<file path="src/rtl/mips_mc_sequencer_if.sv">
// -----------------------------------------------------------------------------
// mips_mc_sequencer_if
// Bundle between the multicycle MIPS datapath/memory side and the main
// sequencer.
//   run       : FETCH advances only while high
//   opcode    : IR[31:26], valid from DECODE onward
//   funct     : IR[5:0], valid from DECODE onward
//   mem_ready : memory finished the current read/write this cycle
//   state     : current sequencer state (feeds the control decoder)
//   halted    : high while in HALT
//   error     : high while in ERROR
//   retired   : count of completed instructions
// Modports: master drives run/opcode/funct/mem_ready and observes status.
// slave is the sequencer side.
// -----------------------------------------------------------------------------
interface mips_mc_sequencer_if #(
  parameter int CNT_W = 32
);
  logic             run;
  logic [5:0]       opcode;
  logic [5:0]       funct;
  logic             mem_ready;
  logic [3:0]       state;
  logic             halted;
  logic             error;
  logic [CNT_W-1:0] retired;

  modport master (
    output run, opcode, funct, mem_ready,
    input  state, halted, error, retired
  );

  modport slave (
    input  run, opcode, funct, mem_ready,
    output state, halted, error, retired
  );
endinterface

</file>
<file path="src/rtl/mips_mc_sequencer.sv">
// -----------------------------------------------------------------------------
// mips_mc_sequencer
// Main state machine of the multicycle MIPS core. It walks fetch, decode,
// execute, memory and writeback steps from the latched opcode. In the memory
// wait states it waits on mem_ready, with a timeout that leads to ERROR. It
// also counts retired instructions.
// Ports:
//   i_clk : system clock, rising edge
//   i_rst : synchronous, active-high reset
//   bus   : mips_mc_sequencer_if.slave (run, opcode, funct, mem_ready in;
//           state, halted, error, retired out)
// State encodings are shared with the control decoder:
//   0 FETCH, 1 READ_FROM_MEMORY, 2 DECODE, 3 EXECUTE, 4 ALU_WRITEBACK,
//   5 MEM_ADDR, 6 MEM_READ, 7 MEM_WRITEBACK, 8 MEM_WRITE, 9 BRANCH,
//   10 JUMP, 11 ITYPE_EXECUTE, 12 ITYPE_WRITEBACK, 13 HALT, 14 ERROR.
//   Value 15 is unused.
// -----------------------------------------------------------------------------
module mips_mc_sequencer #(
  parameter int MEM_TIMEOUT = 16,
  parameter int CNT_W       = 32
) (
  input  logic              i_clk,
  input  logic              i_rst,
  mips_mc_sequencer_if.slave bus
);

  typedef enum logic [3:0] {
    S_FETCH            = 4'd0,
    S_READ_FROM_MEMORY = 4'd1,
    S_DECODE           = 4'd2,
    S_EXECUTE          = 4'd3,
    S_ALU_WRITEBACK    = 4'd4,
    S_MEM_ADDR         = 4'd5,
    S_MEM_READ         = 4'd6,
    S_MEM_WRITEBACK    = 4'd7,
    S_MEM_WRITE        = 4'd8,
    S_BRANCH           = 4'd9,
    S_JUMP             = 4'd10,
    S_ITYPE_EXECUTE    = 4'd11,
    S_ITYPE_WRITEBACK  = 4'd12,
    S_HALT             = 4'd13,
    S_ERROR            = 4'd14
  } state_e;

  localparam logic [5:0] OP_RTYPE = 6'b000000;
  localparam logic [5:0] OP_LW    = 6'b100011;
  localparam logic [5:0] OP_SW    = 6'b101011;
  localparam logic [5:0] OP_BEQ   = 6'b000100;
  localparam logic [5:0] OP_BNE   = 6'b000101;
  localparam logic [5:0] OP_J     = 6'b000010;
  localparam logic [5:0] OP_HALT  = 6'b111111;

  // The wait counter only ever has to reach MEM_TIMEOUT-1.
  localparam int         WAIT_W    = (MEM_TIMEOUT > 1) ? $clog2(MEM_TIMEOUT) : 1;
  localparam logic [WAIT_W-1:0] WAIT_LAST = WAIT_W'(MEM_TIMEOUT - 1);

  state_e             r_state;
  logic [WAIT_W-1:0]  r_wait;
  logic               r_halted;
  logic               r_error;
  logic [CNT_W-1:0]   r_retired;

  state_e             w_next;
  logic               w_retire;
  logic               w_is_wait;
  logic               w_timeout;

  assign w_is_wait = (r_state == S_READ_FROM_MEMORY) ||
                     (r_state == S_MEM_READ) ||
                     (r_state == S_MEM_WRITE);

  // When mem_ready arrives on the last allowed cycle, it wins over the timeout.
  assign w_timeout = (r_wait == WAIT_LAST) && !bus.mem_ready;

  // NOTE: every always_comb output gets a default before the case, so no path
  // leaves a value unassigned and no latch is inferred.
  always_comb begin
    w_next   = r_state;
    w_retire = 1'b0;
    case (r_state)
      S_FETCH:            if (bus.run) w_next = S_READ_FROM_MEMORY;
      S_READ_FROM_MEMORY: begin
        if (bus.mem_ready)  w_next = S_DECODE;
        else if (w_timeout) w_next = S_ERROR;
      end
      S_DECODE: begin
        casez (bus.opcode)
          OP_RTYPE:       w_next = S_EXECUTE;
          OP_LW, OP_SW:   w_next = S_MEM_ADDR;
          OP_BEQ, OP_BNE: w_next = S_BRANCH;
          OP_J:           w_next = S_JUMP;
          6'b001???:      w_next = S_ITYPE_EXECUTE;
          OP_HALT:        w_next = S_HALT;
          default:        w_next = S_ERROR;
        endcase
      end
      S_EXECUTE:          w_next = S_ALU_WRITEBACK;
      // Load versus store is decided here from the opcode held in this cycle.
      S_MEM_ADDR:         w_next = (bus.opcode == OP_LW) ? S_MEM_READ : S_MEM_WRITE;
      S_MEM_READ: begin
        if (bus.mem_ready)  w_next = S_MEM_WRITEBACK;
        else if (w_timeout) w_next = S_ERROR;
      end
      S_MEM_WRITE: begin
        if (bus.mem_ready) begin
          w_next   = S_FETCH;
          w_retire = 1'b1;
        end else if (w_timeout) begin
          w_next = S_ERROR;
        end
      end
      S_ALU_WRITEBACK, S_MEM_WRITEBACK, S_BRANCH, S_JUMP, S_ITYPE_WRITEBACK: begin
        w_next   = S_FETCH;
        w_retire = 1'b1;
      end
      S_ITYPE_EXECUTE:    w_next = S_ITYPE_WRITEBACK;
      S_HALT:             w_next = S_HALT;
      S_ERROR:            w_next = S_ERROR;
      default:            w_next = S_ERROR;  // unused encoding 15
    endcase
  end

  // NOTE: all state lives in this clocked block and uses non-blocking
  // assignments, so every register samples the pre-edge values.
  always_ff @(posedge i_clk) begin
    if (i_rst) begin
      r_state   <= S_FETCH;
      r_wait    <= '0;
      r_halted  <= 1'b0;
      r_error   <= 1'b0;
      r_retired <= '0;
    end else begin
      r_state  <= w_next;
      // The counter restarts on every entry into a wait state and counts
      // only while the machine stays there.
      if (w_is_wait && (w_next == r_state)) r_wait <= r_wait + 1'b1;
      else                                  r_wait <= '0;
      // Decode from the next state so the flags line up with the state output.
      r_halted <= (w_next == S_HALT);
      r_error  <= (w_next == S_ERROR);
      if (w_retire) r_retired <= r_retired + 1'b1;
    end
  end

  assign bus.state   = r_state;
  assign bus.halted  = r_halted;
  assign bus.error   = r_error;
  assign bus.retired = r_retired;

endmodule
</file>
<file path="src/flat_wrapper.sv">
// flat-port wrapper written by rule: the top's interface ports become plain ports
module mips_mc_sequencer_flat 
#(
  parameter int MEM_TIMEOUT = 16,
  parameter int CNT_W       = 32
)
  (i_clk, i_rst, bus_run, bus_opcode, bus_funct, bus_mem_ready, bus_state, bus_halted, bus_error, bus_retired);
  mips_mc_sequencer_if #(.CNT_W(CNT_W)) bus_i ();
  input  logic i_clk;
  input  logic i_rst;
  input wire logic [$bits(bus_i.run)-1:0] bus_run;
  input wire logic [$bits(bus_i.opcode)-1:0] bus_opcode;
  input wire logic [$bits(bus_i.funct)-1:0] bus_funct;
  input wire logic [$bits(bus_i.mem_ready)-1:0] bus_mem_ready;
  output wire logic [$bits(bus_i.state)-1:0] bus_state;
  output wire logic [$bits(bus_i.halted)-1:0] bus_halted;
  output wire logic [$bits(bus_i.error)-1:0] bus_error;
  output wire logic [$bits(bus_i.retired)-1:0] bus_retired;
  assign bus_i.run = bus_run;
  assign bus_i.opcode = bus_opcode;
  assign bus_i.funct = bus_funct;
  assign bus_i.mem_ready = bus_mem_ready;
  assign bus_state = bus_i.state;
  assign bus_halted = bus_i.halted;
  assign bus_error = bus_i.error;
  assign bus_retired = bus_i.retired;
  mips_mc_sequencer #(.MEM_TIMEOUT(MEM_TIMEOUT), .CNT_W(CNT_W)) u_core (.i_clk(i_clk), .i_rst(i_rst), .bus(bus_i));
endmodule
</file>
<file path="config.mk">
export PLATFORM = ihp-sg13g2
export DESIGN_NAME = mips_mc_sequencer_flat
export DESIGN_NICKNAME = d
export VERILOG_FILES = /design/src/rtl/mips_mc_sequencer_if.sv /design/src/rtl/mips_mc_sequencer.sv /design/src/flat_wrapper.sv
export SDC_FILE = /design/constraint.sdc
export NUM_CORES = 1
export LEC_CHECK = 0
export BUFFER_PORTS_ARGS = -buffer_cell sg13g2_buf_2
export CAP_MARGIN = 20
export CORE_ASPECT_RATIO = 0.8
export CORE_MARGIN = 20
export CORE_UTILIZATION = 30
export CTS_CLUSTER_DIAMETER = 30
export DETAILED_ROUTE_END_ITERATION = 8
export PLACE_DENSITY = 0.54
export SLEW_MARGIN = 20
export SYNTH_ARGS = -nofsm -noshare
export SYNTH_HDL_FRONTEND = slang
export SYNTH_SLANG_ARGS = --single-unit
</file>
<file path="constraint.sdc">
create_clock -name i_clk -period 1.77 [get_ports i_clk]
set_input_delay 0.354 -clock i_clk [delete_from_list [all_inputs] [get_ports i_clk]]
set_output_delay 0.354 -clock i_clk [all_outputs]
set_load 0.02 [all_outputs]
</file>
==> impl_metrics.py, run 1 <==
metrics = {
    "setup_path": {
        "critPathArrivalTime_ns": 1.53,
        "path_class": "reg2reg",
        "end_kind": "flop",
        "cp.required_ns": 1.82,
        "cp_max_fo": 7,
        "worst_setup_path_start_kind": "flop",
    },
    "place": {
        "dp_hpwl_mm": 7.656,
        "gp_congestion": 0.4826,
        "io_buffers": 47,
        "pre_cts_ws_ns": 0.2345,
        "placedInstanceArea_um2": 5528,
    },
    "floorplanning": {
        "die-area_um2": 27830,
        "die_h_um": 153.3,
        "rows": 29,
        "core_um2": 15470,
        "start_util_pct": 31.10,
        "die_w_um": 181.6,
        "top_level_ports": 54,
        "tapCellCount": 0,
    },
    "timing": {
        "max_freq_mhz": 674.9,
        "period_share_pct": 83.71,
        "max-slew-margin-rel_pct": 81.87,
        "fin_ws_ns": 0.2883,
        "tightest_slew_ns": 0.4546,
        "tns_ns": 0,
        "setup_violations": 0,
        "drv_fanout": 0,
        "rsz0062_at_grt": "no",
        "drv_slew": 0,
        "final_hold_viol_count": 0,
        "holdWs_ns": 0.3169,
        "fin_crit_ns": 1.482,
        "fin_skew_ns": 0.002157,
    },
    "route": {
        "drt_iter0_drc": 130,
        "dr_total_vias": 2473,
        "ant_nets": 0,
        "drc": 0,
        "drt-total-wl_mm": 9.657,
        "wl_per_cell_um": 22.67,
        "first_pass_iters": 4,
        "via_per_inst": 5.805,
    },
    "cts": {
        "ctsHoldBuffers": 0,
        "numCtsBuffers": 9,
        "postCtsResizedCells": 0,
        "cts_setup_buffers": 0,
        "cts-root-buf": "buf_8",
        "tritoncts": "done",
        "cts.sinks": 42,
        "clk_latency_ns": 0.17,
        "h-tree-depth": 3,
        "clk_pin_slew_ns": 0.03,
        "clock_path_buffers": 2,
    },
    "power": {
        "p_int_mw": 1.751,
        "combPwrFrac_pct": 8.9,
        "power.total_mw": 2.143,
        "power.density_nw_per_um2": 371.3,
        "clkPwrFrac_pct": 29.8,
        "p_sw_mw": 0.3921,
        "p_leak_nw": 623.0,
        "seqPwrFrac_pct": 61.3,
        "ir_worst_vdd_mv": 6.849,
        "sw_frac_of_total_pct": 18.29,
    },
    "logic_synthesis": {
        "synth_compound_area_share_pct": 15.27,
        "yosysUniqueCellTypes": 34,
        "synth_area_leaders": "dfrbpq_1 43%, o21ai_1 6.4%, a21oi_1 6.0%",
        "synth_mux_area_share_pct": 1.131,
        "synth_comb_area_leader": "simple AND/OR/NAND/NOR gates",
        "synth_top_cell_by_area": "dfrbpq_1",
        "synthFlopType": "dfrbpq_1",
        "yosys.area.top_type_share_pct": 42.76,
        "syn_inst": 318,
        "synth.yosys.warnings": 1,
        "synthSimpleGateAreaFrac_pct": 32.01,
        "ys_ff_latch": 42,
        "yosysSeqAreaShare_pct": 42.76,
        "synth_xor_area_share_pct": 3.318,
        "syn_area_per_cell_um2": 15.13,
        "synth_area_um2": 4812,
        "synth_most_common_cell": "dfrbpq_1",
        "ys_top_cells_by_count": "42 x dfrbpq_1, 34 x o21ai_1, 32 x a21oi_1, 23 x nor2_1, 19 x nand3_1",
    },
    "global_route": {
        "overflow": 0,
        "metal3_usage_pct": 8.034,
        "grt_pass1_wl_mm": 15.50,
        "use_metal4_pct": 0,
        "antenna_found_initial": 0,
        "grtUsagemetal2_pct": 11.29,
        "top_usage_layer": "Metal2",
        "track_usage_pct": 4.741,
        "grt_max_degree": 9,
        "first_global_vias": 2556,
    },
    "cells_and_area": {
        "design_area_um2": 5773,
        "syn_to_final_growth_pct": 19.98,
        "nets": 438,
        "diodes": 0,
        "fill_cells": 1019,
        "drive_gt1_share_pct": 15.49,
    },
    "worst_hold_path": {
        "hold_class": "reg2reg",
    },
    "run_status": {
        "outcome": "finished, final reports clean",
    },
    "job": {
        "drv_cap": 0,
    },
}
[sequential cells by signal, summed over array words and instances, names as in the netlist]
| register | count |
|---|---|
| u_core.bus.error | 1 |
| u_core.r_wait | 4 |
| u_core.bus.halted | 1 |
| u_core.bus.state | 4 |
| u_core.bus.retired | 32 |
[placed cells by master (no fill, tap or decap), types with 16 or more instances in the layout]
cell type	n
a21oi_1	32
buf_2	49
tiehi	42
nand2_1	17
o21ai_1	34
buf_1	20
inv_1	22
nand3_1	19
nand4_1	18
or3_1	16
dfrbpq_1	42
nor2_1	23
[per-stage QoR]
stage,instances,util [%]
floorplan,359,-
global placement,411,35.74
detailed placement,411,35.74
CTS,426,37.32
global route,426,37.32
finish,426,37.32
[layer usage]
metal   share of wire (%)  wire length, µm
Metal2                 52             5047
Metal3                 47             4525
Metal4               0.87               84
Metal5                  0                0
[critical path, cell delays in order (launching register included)]
cell      delay, ns
dfrbpq_1       0.24
nand4_1        0.30
nor2_1         0.12
nand4_1        0.28
buf_1          0.19
or3_1          0.15
a21oi_1        0.07
[layout make-up]
class	count	area, µm²	share of cell area [%]
Multi-Input combinational cell	242	2489	43.12
Sequential cell	42	2058	35.64
Timing Repair Buffer	69	589.7	10.21
Tie cell	42	304.8	5.280
Clock buffer	9	212.3	3.677
Inverter	16	87.09	1.508
Clock inverter	6	32.66	0.5657
[worst paths after layout]
path / slack (ns) / cells past startpoint / to / start
max reg2reg: 0.29 / 6 / u_core.bus.retired[12] / u_core.bus.retired[5]
min: 0.32 / 2 / u_core.bus.retired[31] / u_core.bus.retired[31]
max: 0.29 / 6 / u_core.bus.retired[12] / u_core.bus.retired[5]
min reg2reg: 0.32 / 2 / u_core.bus.retired[31] / u_core.bus.retired[31]
[logic make-up (layout without fill, tap and decap cells)]
group,after synthesis,count (layout)
compound gates,76,76
xor+xnor,11,11
buf+inv,33,100
flops,42,42
mux,3,3
other cells,1,42
simple gates,152,152
[power by group through the flow]
stage | clock network (mW) | logic, mW | registers, mW
final | 0.639 | 0.191 | 1.31
after global routing | 0.693 | 0.213 | 1.31
after CTS | 0.661 | 0.188 | 1.31
after detailed placement | 0 | 0.188 | 1.33
after global placement | 0 | 0.187 | 1.33
after floorplan | 0 | 0.132 | 1.33
Note: power is estimated with default switching activity, not from simulation.
==> run 2, diff against run 1 <==
clock period = 1.4 ns   (was 1.77 ns; I/O delays follow)
==> run 2 against run 1 <==
Non-clock buffer count up 30. Routed wire length up 5.3%. Global-route usage grew 0.28 points. Power rose by 28%. Combinational power up 42%. Register-to-register slack worse by 0.21 ns.
==> impl_metrics.py, run 2 (synthesis results as in run 1) <==
metrics = {
    "cts": {
        "cts.sinks": 42,
        "clk_latency_ns": 0.17,
        "h-tree-depth": 3,
        "clk_pin_slew_ns": 0.03,
        "clock_path_buffers": 2,
        "ctsHoldBuffers": 0,
        "tritoncts": "done",
        "numCtsBuffers": 9,
        "cts-root-buf": "buf_8",
    },
    "cells_and_area": {
        "layout_commonest_cell": "buf_2",
        "diodes": 0,
        "fill_cells": 1008,
        "final_cell_mix": "58 x buf_2, 42 x tiehi, 38 x buf_1",
        "nets": 468,
        "largest_register_ffs": 32,
        "drive_gt1_share_pct": 19.52,
        "syn_to_final_growth_pct": 26.40,
        "fin_cells": 456,
    },
    "timing": {
        "tns_ns": 0,
        "fin_crit_ns": 1.324,
        "fin_ws_ns": 0.07618,
        "max-slew-margin-rel_pct": 87.59,
        "max_freq_mhz": 755.4,
        "tightest_slew_ns": 0.3113,
        "fin_skew_ns": 0.002360,
        "drv_fanout": 0,
        "rsz0062_at_grt": "yes",
        "holdWs_ns": 0.3219,
        "final_hold_viol_count": 0,
        "period_share_pct": 94.56,
        "setup_violations": 0,
        "drv_slew": 0,
    },
    "route": {
        "drt_iter0_drc": 109,
        "first_pass_iters": 4,
        "drt-total-wl_mm": 10.17,
        "ant_nets": 0,
        "wl_per_cell_um": 22.30,
        "dr_total_vias": 2590,
        "via_per_inst": 5.680,
        "drc": 0,
    },
    "power": {
        "power.density_nw_per_um2": 450.2,
        "ir_worst_vdd_mv": 5.693,
        "p_sw_mw": 0.5044,
        "seqPwrFrac_pct": 60.7,
        "clkPwrFrac_pct": 29.4,
        "p_leak_nw": 606.3,
        "combPwrFrac_pct": 9.9,
        "sw_frac_of_total_pct": 18.42,
        "p_int_mw": 2.233,
        "power.total_mw": 2.738,
    },
    "global_route": {
        "first_global_vias": 2676,
        "grtUsagemetal2_pct": 11.84,
        "grt_pass1_wl_mm": 16.30,
        "track_usage_pct": 5.018,
        "use_metal4_pct": 0,
        "metal3_usage_pct": 8.589,
        "top_usage_layer": "Metal2",
        "overflow": 0,
        "grt_max_degree": 9,
        "antenna_found_initial": 0,
    },
    "setup_path": {
        "worst_setup_path_start_kind": "flop",
        "crit_path_top_delay_cell": "o21ai_1",
        "end_kind": "flop",
        "cp.required_ns": 1.45,
        "path_cells": "buf_8, or2_1, o21ai_1, o21ai_1, o21ai_1, and4_1",
        "critPathBufInv": 1,
        "cp_top_family": "compound AO/OA/AOI/OAI gates",
        "cpPeakStageDelay_ns": 0.23,
        "path_class": "reg2reg",
        "cp_max_fo": 7,
        "crit_top_cell": "o21ai_1",
        "critPathArrivalTime_ns": 1.38,
    },
    "place": {
        "dp_hpwl_mm": 8.031,
        "pre_cts_ws_ns": 0.003748,
        "io_buffers": 47,
        "gp_congestion": 0.4835,
        "placed_cells": 438,
    },
    "job": {
        "drv_cap": 0,
    },
    "floorplanning": {
        "tapCellCount": 0,
        "die_w_um": 181.6,
        "top_level_ports": 54,
        "rows": 29,
        "core_um2": 15470,
        "die-area_um2": 27830,
        "die_h_um": 153.3,
        "start_util_pct": 31.10,
    },
    "run_status": {
        "outcome": "finished, final reports clean",
    },
    "worst_hold_path": {
        "hold_class": "reg2reg",
    },
}
run 2: changes by cell type in the layout (fill, tap and decap cells not counted), sizes merged:
cell  previous run  this run
buf             78       108
run 2: final cells by class:
type	instances	area (µm²)	area share, %
clock buffers	9	212.3	3.490
flip-flops and latches	42	2072	34.07
repair buffers	99	863.7	14.20
inverters	16	87.09	1.432
tie cells	42	304.8	5.012
clock inverters	6	32.66	0.5370
multi-input cells	242	2509	41.26
run 2: power by group through the flow:
stage	clock, mW	sequential [mW]	combinational [mW]
3_3_place_gp	0	1.67	0.254
4_1_cts	0.831	1.66	0.257
2_1_floorplan	0	1.68	0.167
3_5_place_dp	0	1.68	0.256
5_1_grt	0.874	1.66	0.300
6_report	0.805	1.66	0.271
run 2: tightest hold or removal path, delay by kind of cell (launching register included):
| family | cells | cell delay (ns) |
|---|---|---|
| AOI/OAI and AO/OA | 2 | 0.10 |
| DFF | 1 | 0.18 |
run 2: path summary, 6_finish.rpt:
check,from,end,slack [ns],cells past startpoint
max,u_core.bus.state[2],u_core.bus.halted,0.08,6
min,u_core.bus.retired[31],u_core.bus.retired[31],0.32,2
max reg2reg,u_core.bus.state[2],u_core.bus.halted,0.08,6
min reg2reg,u_core.bus.retired[31],u_core.bus.retired[31],0.32,2
run 2: timing repair:
item	CTS	global route
setup buffers	0	3
resized for setup	0	16
endpoints found under the setup margin	0	21
run 2: per-layer routing:
metal,up-vias,part of all wire [%],wire length [µm]
Metal4,0,0.89,90
Metal1,1422,-,-
Metal5,-,0,0
Metal2,1141,52,5250
Metal3,27,47,4826
run 2: metrics by stage:
stage               instance area (µm²)  util [%]
detailed placement                 5766     37.27
CTS                                6011     38.86
global placement                   5766     37.27
finish                             6082     39.32
floorplan                          5109         -
global route                       6082     39.32
==> run 3, diff against run 2 <==
CORE_UTILIZATION = 51   (was 30)
PLACE_DENSITY = 0.84   (was 0.54)
clock period = 1.1 ns   (was 1.4 ns; I/O delays follow)
==> run 3 against run 2 <==
The run now ends with negative setup slack unresolved. Sequential power increased by 27%. Via count increased by 25%. Register-to-register slack got worse by 0.24 ns. Clock skew increased by 0.0077 ns. Routed wire length increased by 24%. Clock power decreased by 15%. Utilization increased by 39 points. Setup slack got worse by 0.24 ns. Clock-buffer cell count increased by 1. Largest cell class unchanged. Highest routed layer is now Metal5.
==> impl_metrics.py, run 3 (synthesis results as in run 1) <==
metrics = {
    "run_status": {
        "outcome": "finished, violations left",
        "violations": "negative setup slack",
    },
    "timing": {
        "fin_skew_ns": 0.01009,
        "rsz0062_at_grt": "yes",
        "final_hold_viol_count": 0,
        "fin_crit_ns": 1.259,
        "holdWs_ns": 0.1848,
        "period_share_pct": 114.5,
        "tns_ns": -4.259,
        "max_freq_mhz": 794.0,
        "max-slew-margin-rel_pct": 87.72,
        "drv_slew": 0,
        "setup_violations": 38,
        "fin_ws_ns": -0.1595,
        "tightest_slew_ns": 0.3079,
        "drv_fanout": 0,
    },
    "setup_path": {
        "timing.rr.end": "u_core.r_wait[0]",
        "cpPeakStageDelay_ns": 0.24,
        "cp_top_family": "compound AO/OA/AOI/OAI gates",
        "cp_max_fo": 6,
        "cp.required_ns": 1.21,
        "worstSetupStartpoint": "u_core.bus.state[2]",
        "critPathArrivalTime_ns": 1.37,
        "worst_setup_path_start_kind": "flop",
        "r2r-start": "u_core.bus.state[2]",
        "path_class": "reg2reg",
        "path_cells": "buf_8, buf_8, nand3_1, o21ai_1, a221oi_1, buf_2, buf_2, o21ai_1, a21oi_1",
        "crit_path_top_delay_cell": "a221oi_1",
        "path_depth": 9,
        "end_kind": "flop",
        "regToRegSetupSlack_ns": -0.16,
        "reg2reg_depth": 9,
        "critPathBufInv": 4,
    },
    "global_route": {
        "track_usage_pct": 8.596,
        "first_global_vias": 3066,
        "grt_max_degree": 9,
        "grt_pass1_wl_mm": 18.41,
        "antenna_found_initial": 0,
        "overflow": 0,
    },
    "power": {
        "p_leak_nw": 173.6,
        "combPwrFrac_pct": 15.0,
        "power.density_nw_per_um2": 469.7,
        "p_sw_mw": 0.6574,
        "p_int_mw": 2.626,
        "sw_frac_of_total_pct": 20.02,
        "ir_worst_vdd_mv": 7.908,
        "clkPwrFrac_pct": 20.8,
        "seqPwrFrac_pct": 64.3,
    },
    "cts": {
        "tritoncts": "done",
        "numCtsBuffers": 9,
        "clock_path_buffers": 2,
        "h-tree-depth": 3,
        "cts-root-buf": "buf_4",
        "clk_pin_slew_ns": 0.05,
        "clk_latency_ns": 0.24,
        "cts.sinks": 42,
    },
    "job": {
        "drv_cap": 0,
    },
    "route": {
        "via_per_inst": 5.918,
        "wl_per_cell_um": 22.92,
        "first_pass_iters": 4,
        "drt-total-wl_mm": 12.58,
        "drt_iter0_drc": 263,
        "wl_metal4_mm": 1.193,
        "ant_nets": 0,
        "drt-metal2-wl_mm": 6.332,
        "dr_total_vias": 3249,
        "wl_metal3_mm": 5.047,
        "drc": 0,
    },
    "floorplanning": {
        "top_level_ports": 54,
        "tapCellCount": 0,
        "die_h_um": 126.9,
        "core_um2": 8981,
        "rows": 22,
        "start_util_pct": 53.58,
        "die-area_um2": 18850,
        "die_w_um": 148.6,
    },
    "worst_hold_path": {
        "min_to": "u_core.bus.state[1]",
        "hold_class": "in2reg",
        "holdPathStages": 2,
        "hp-start": "i_rst",
    },
    "place": {
        "dp_hpwl_mm": 8.861,
        "pre_cts_ws_ns": -0.1676,
        "placedInstanceArea_um2": 6421,
        "gp_congestion": 0.5001,
        "placed_cells": 510,
        "io_buffers": 47,
    },
    "cells_and_area": {
        "largest_register_ffs": 32,
        "design_area_um2": 6991,
        "nets": 560,
        "multiInputGateArea_um2": 2660,
        "syn_to_final_growth_pct": 45.29,
        "drive_gt1_share_pct": 26.05,
        "fin_cells": 549,
        "final_cell_mix": "112 x buf_1, 67 x buf_2, 42 x tiehi",
        "layout_commonest_cell": "buf_1",
        "seqCellArea_um2": 2087,
        "diodes": 0,
        "fill_cells": 363,
    },
}
-- run 3: changes by cell type in the layout (fill, tap and decap cells not counted), sizes merged --
| cell | previous run | this run |
|---|---|---|
| buf | 108 | 201 |
-- run 3: routing by layer --
layer   share of wire, %  vias up  global-route usage, %
Metal3                40      199                  12.55
Metal5             0.072        -                      0
Metal2                50     1436                  22.80
Metal4               9.5        4                 0.4005
Metal1                 -     1610                      -
-- run 3: timing repair --
item / CTS / global route
setup buffers: 16 / 8
setup endpoints to repair: 38 / 41
gates resized for setup: 24 / 23
hold buffers: 0 / 0
pin swaps: 31 / 28
-- run 3: final cells by class --
cell class	instances	share of cell area, %
Clock inverter	6	0.4672
Timing Repair Buffer	191	24.01
Multi-Input combinational cell	242	38.05
Clock buffer	10	1.972
Tie cell	42	4.360
Sequential cell	42	29.85
Inverter	16	1.298
-- run 3: power by group through the flow --
stage | clock network, mW | logic [mW] | registers (mW)
after global placement | 0 | 0.375 | 2.13
after CTS | 0.689 | 0.422 | 2.11
final | 0.682 | 0.492 | 2.11
after detailed placement | 0 | 0.390 | 2.14
after global routing | 0.748 | 0.527 | 2.11
after floorplan | 0 | 0.220 | 2.14
-- run 3: stage by stage --
stage	util, %	total power, mW
6_report	77.84	3.283
5_1_grt	77.84	3.384
4_1_cts	75.98	3.218
3_5_place_dp	71.49	2.525
3_3_place_gp	71.49	2.510
2_1_floorplan	-	2.362
-- run 3: worst max-delay path by stage --
stage,end,slack (ns)
3_5_place_dp,u_core.r_wait[2],-0.17
4_1_cts,u_core.bus.retired[22],-0.14
6_report,u_core.r_wait[0],-0.16
3_3_place_gp,u_core.bus.retired[22],-0.14
2_1_floorplan,u_core.bus.retired[30],-0.13
5_1_grt,u_core.r_wait[1],-0.23
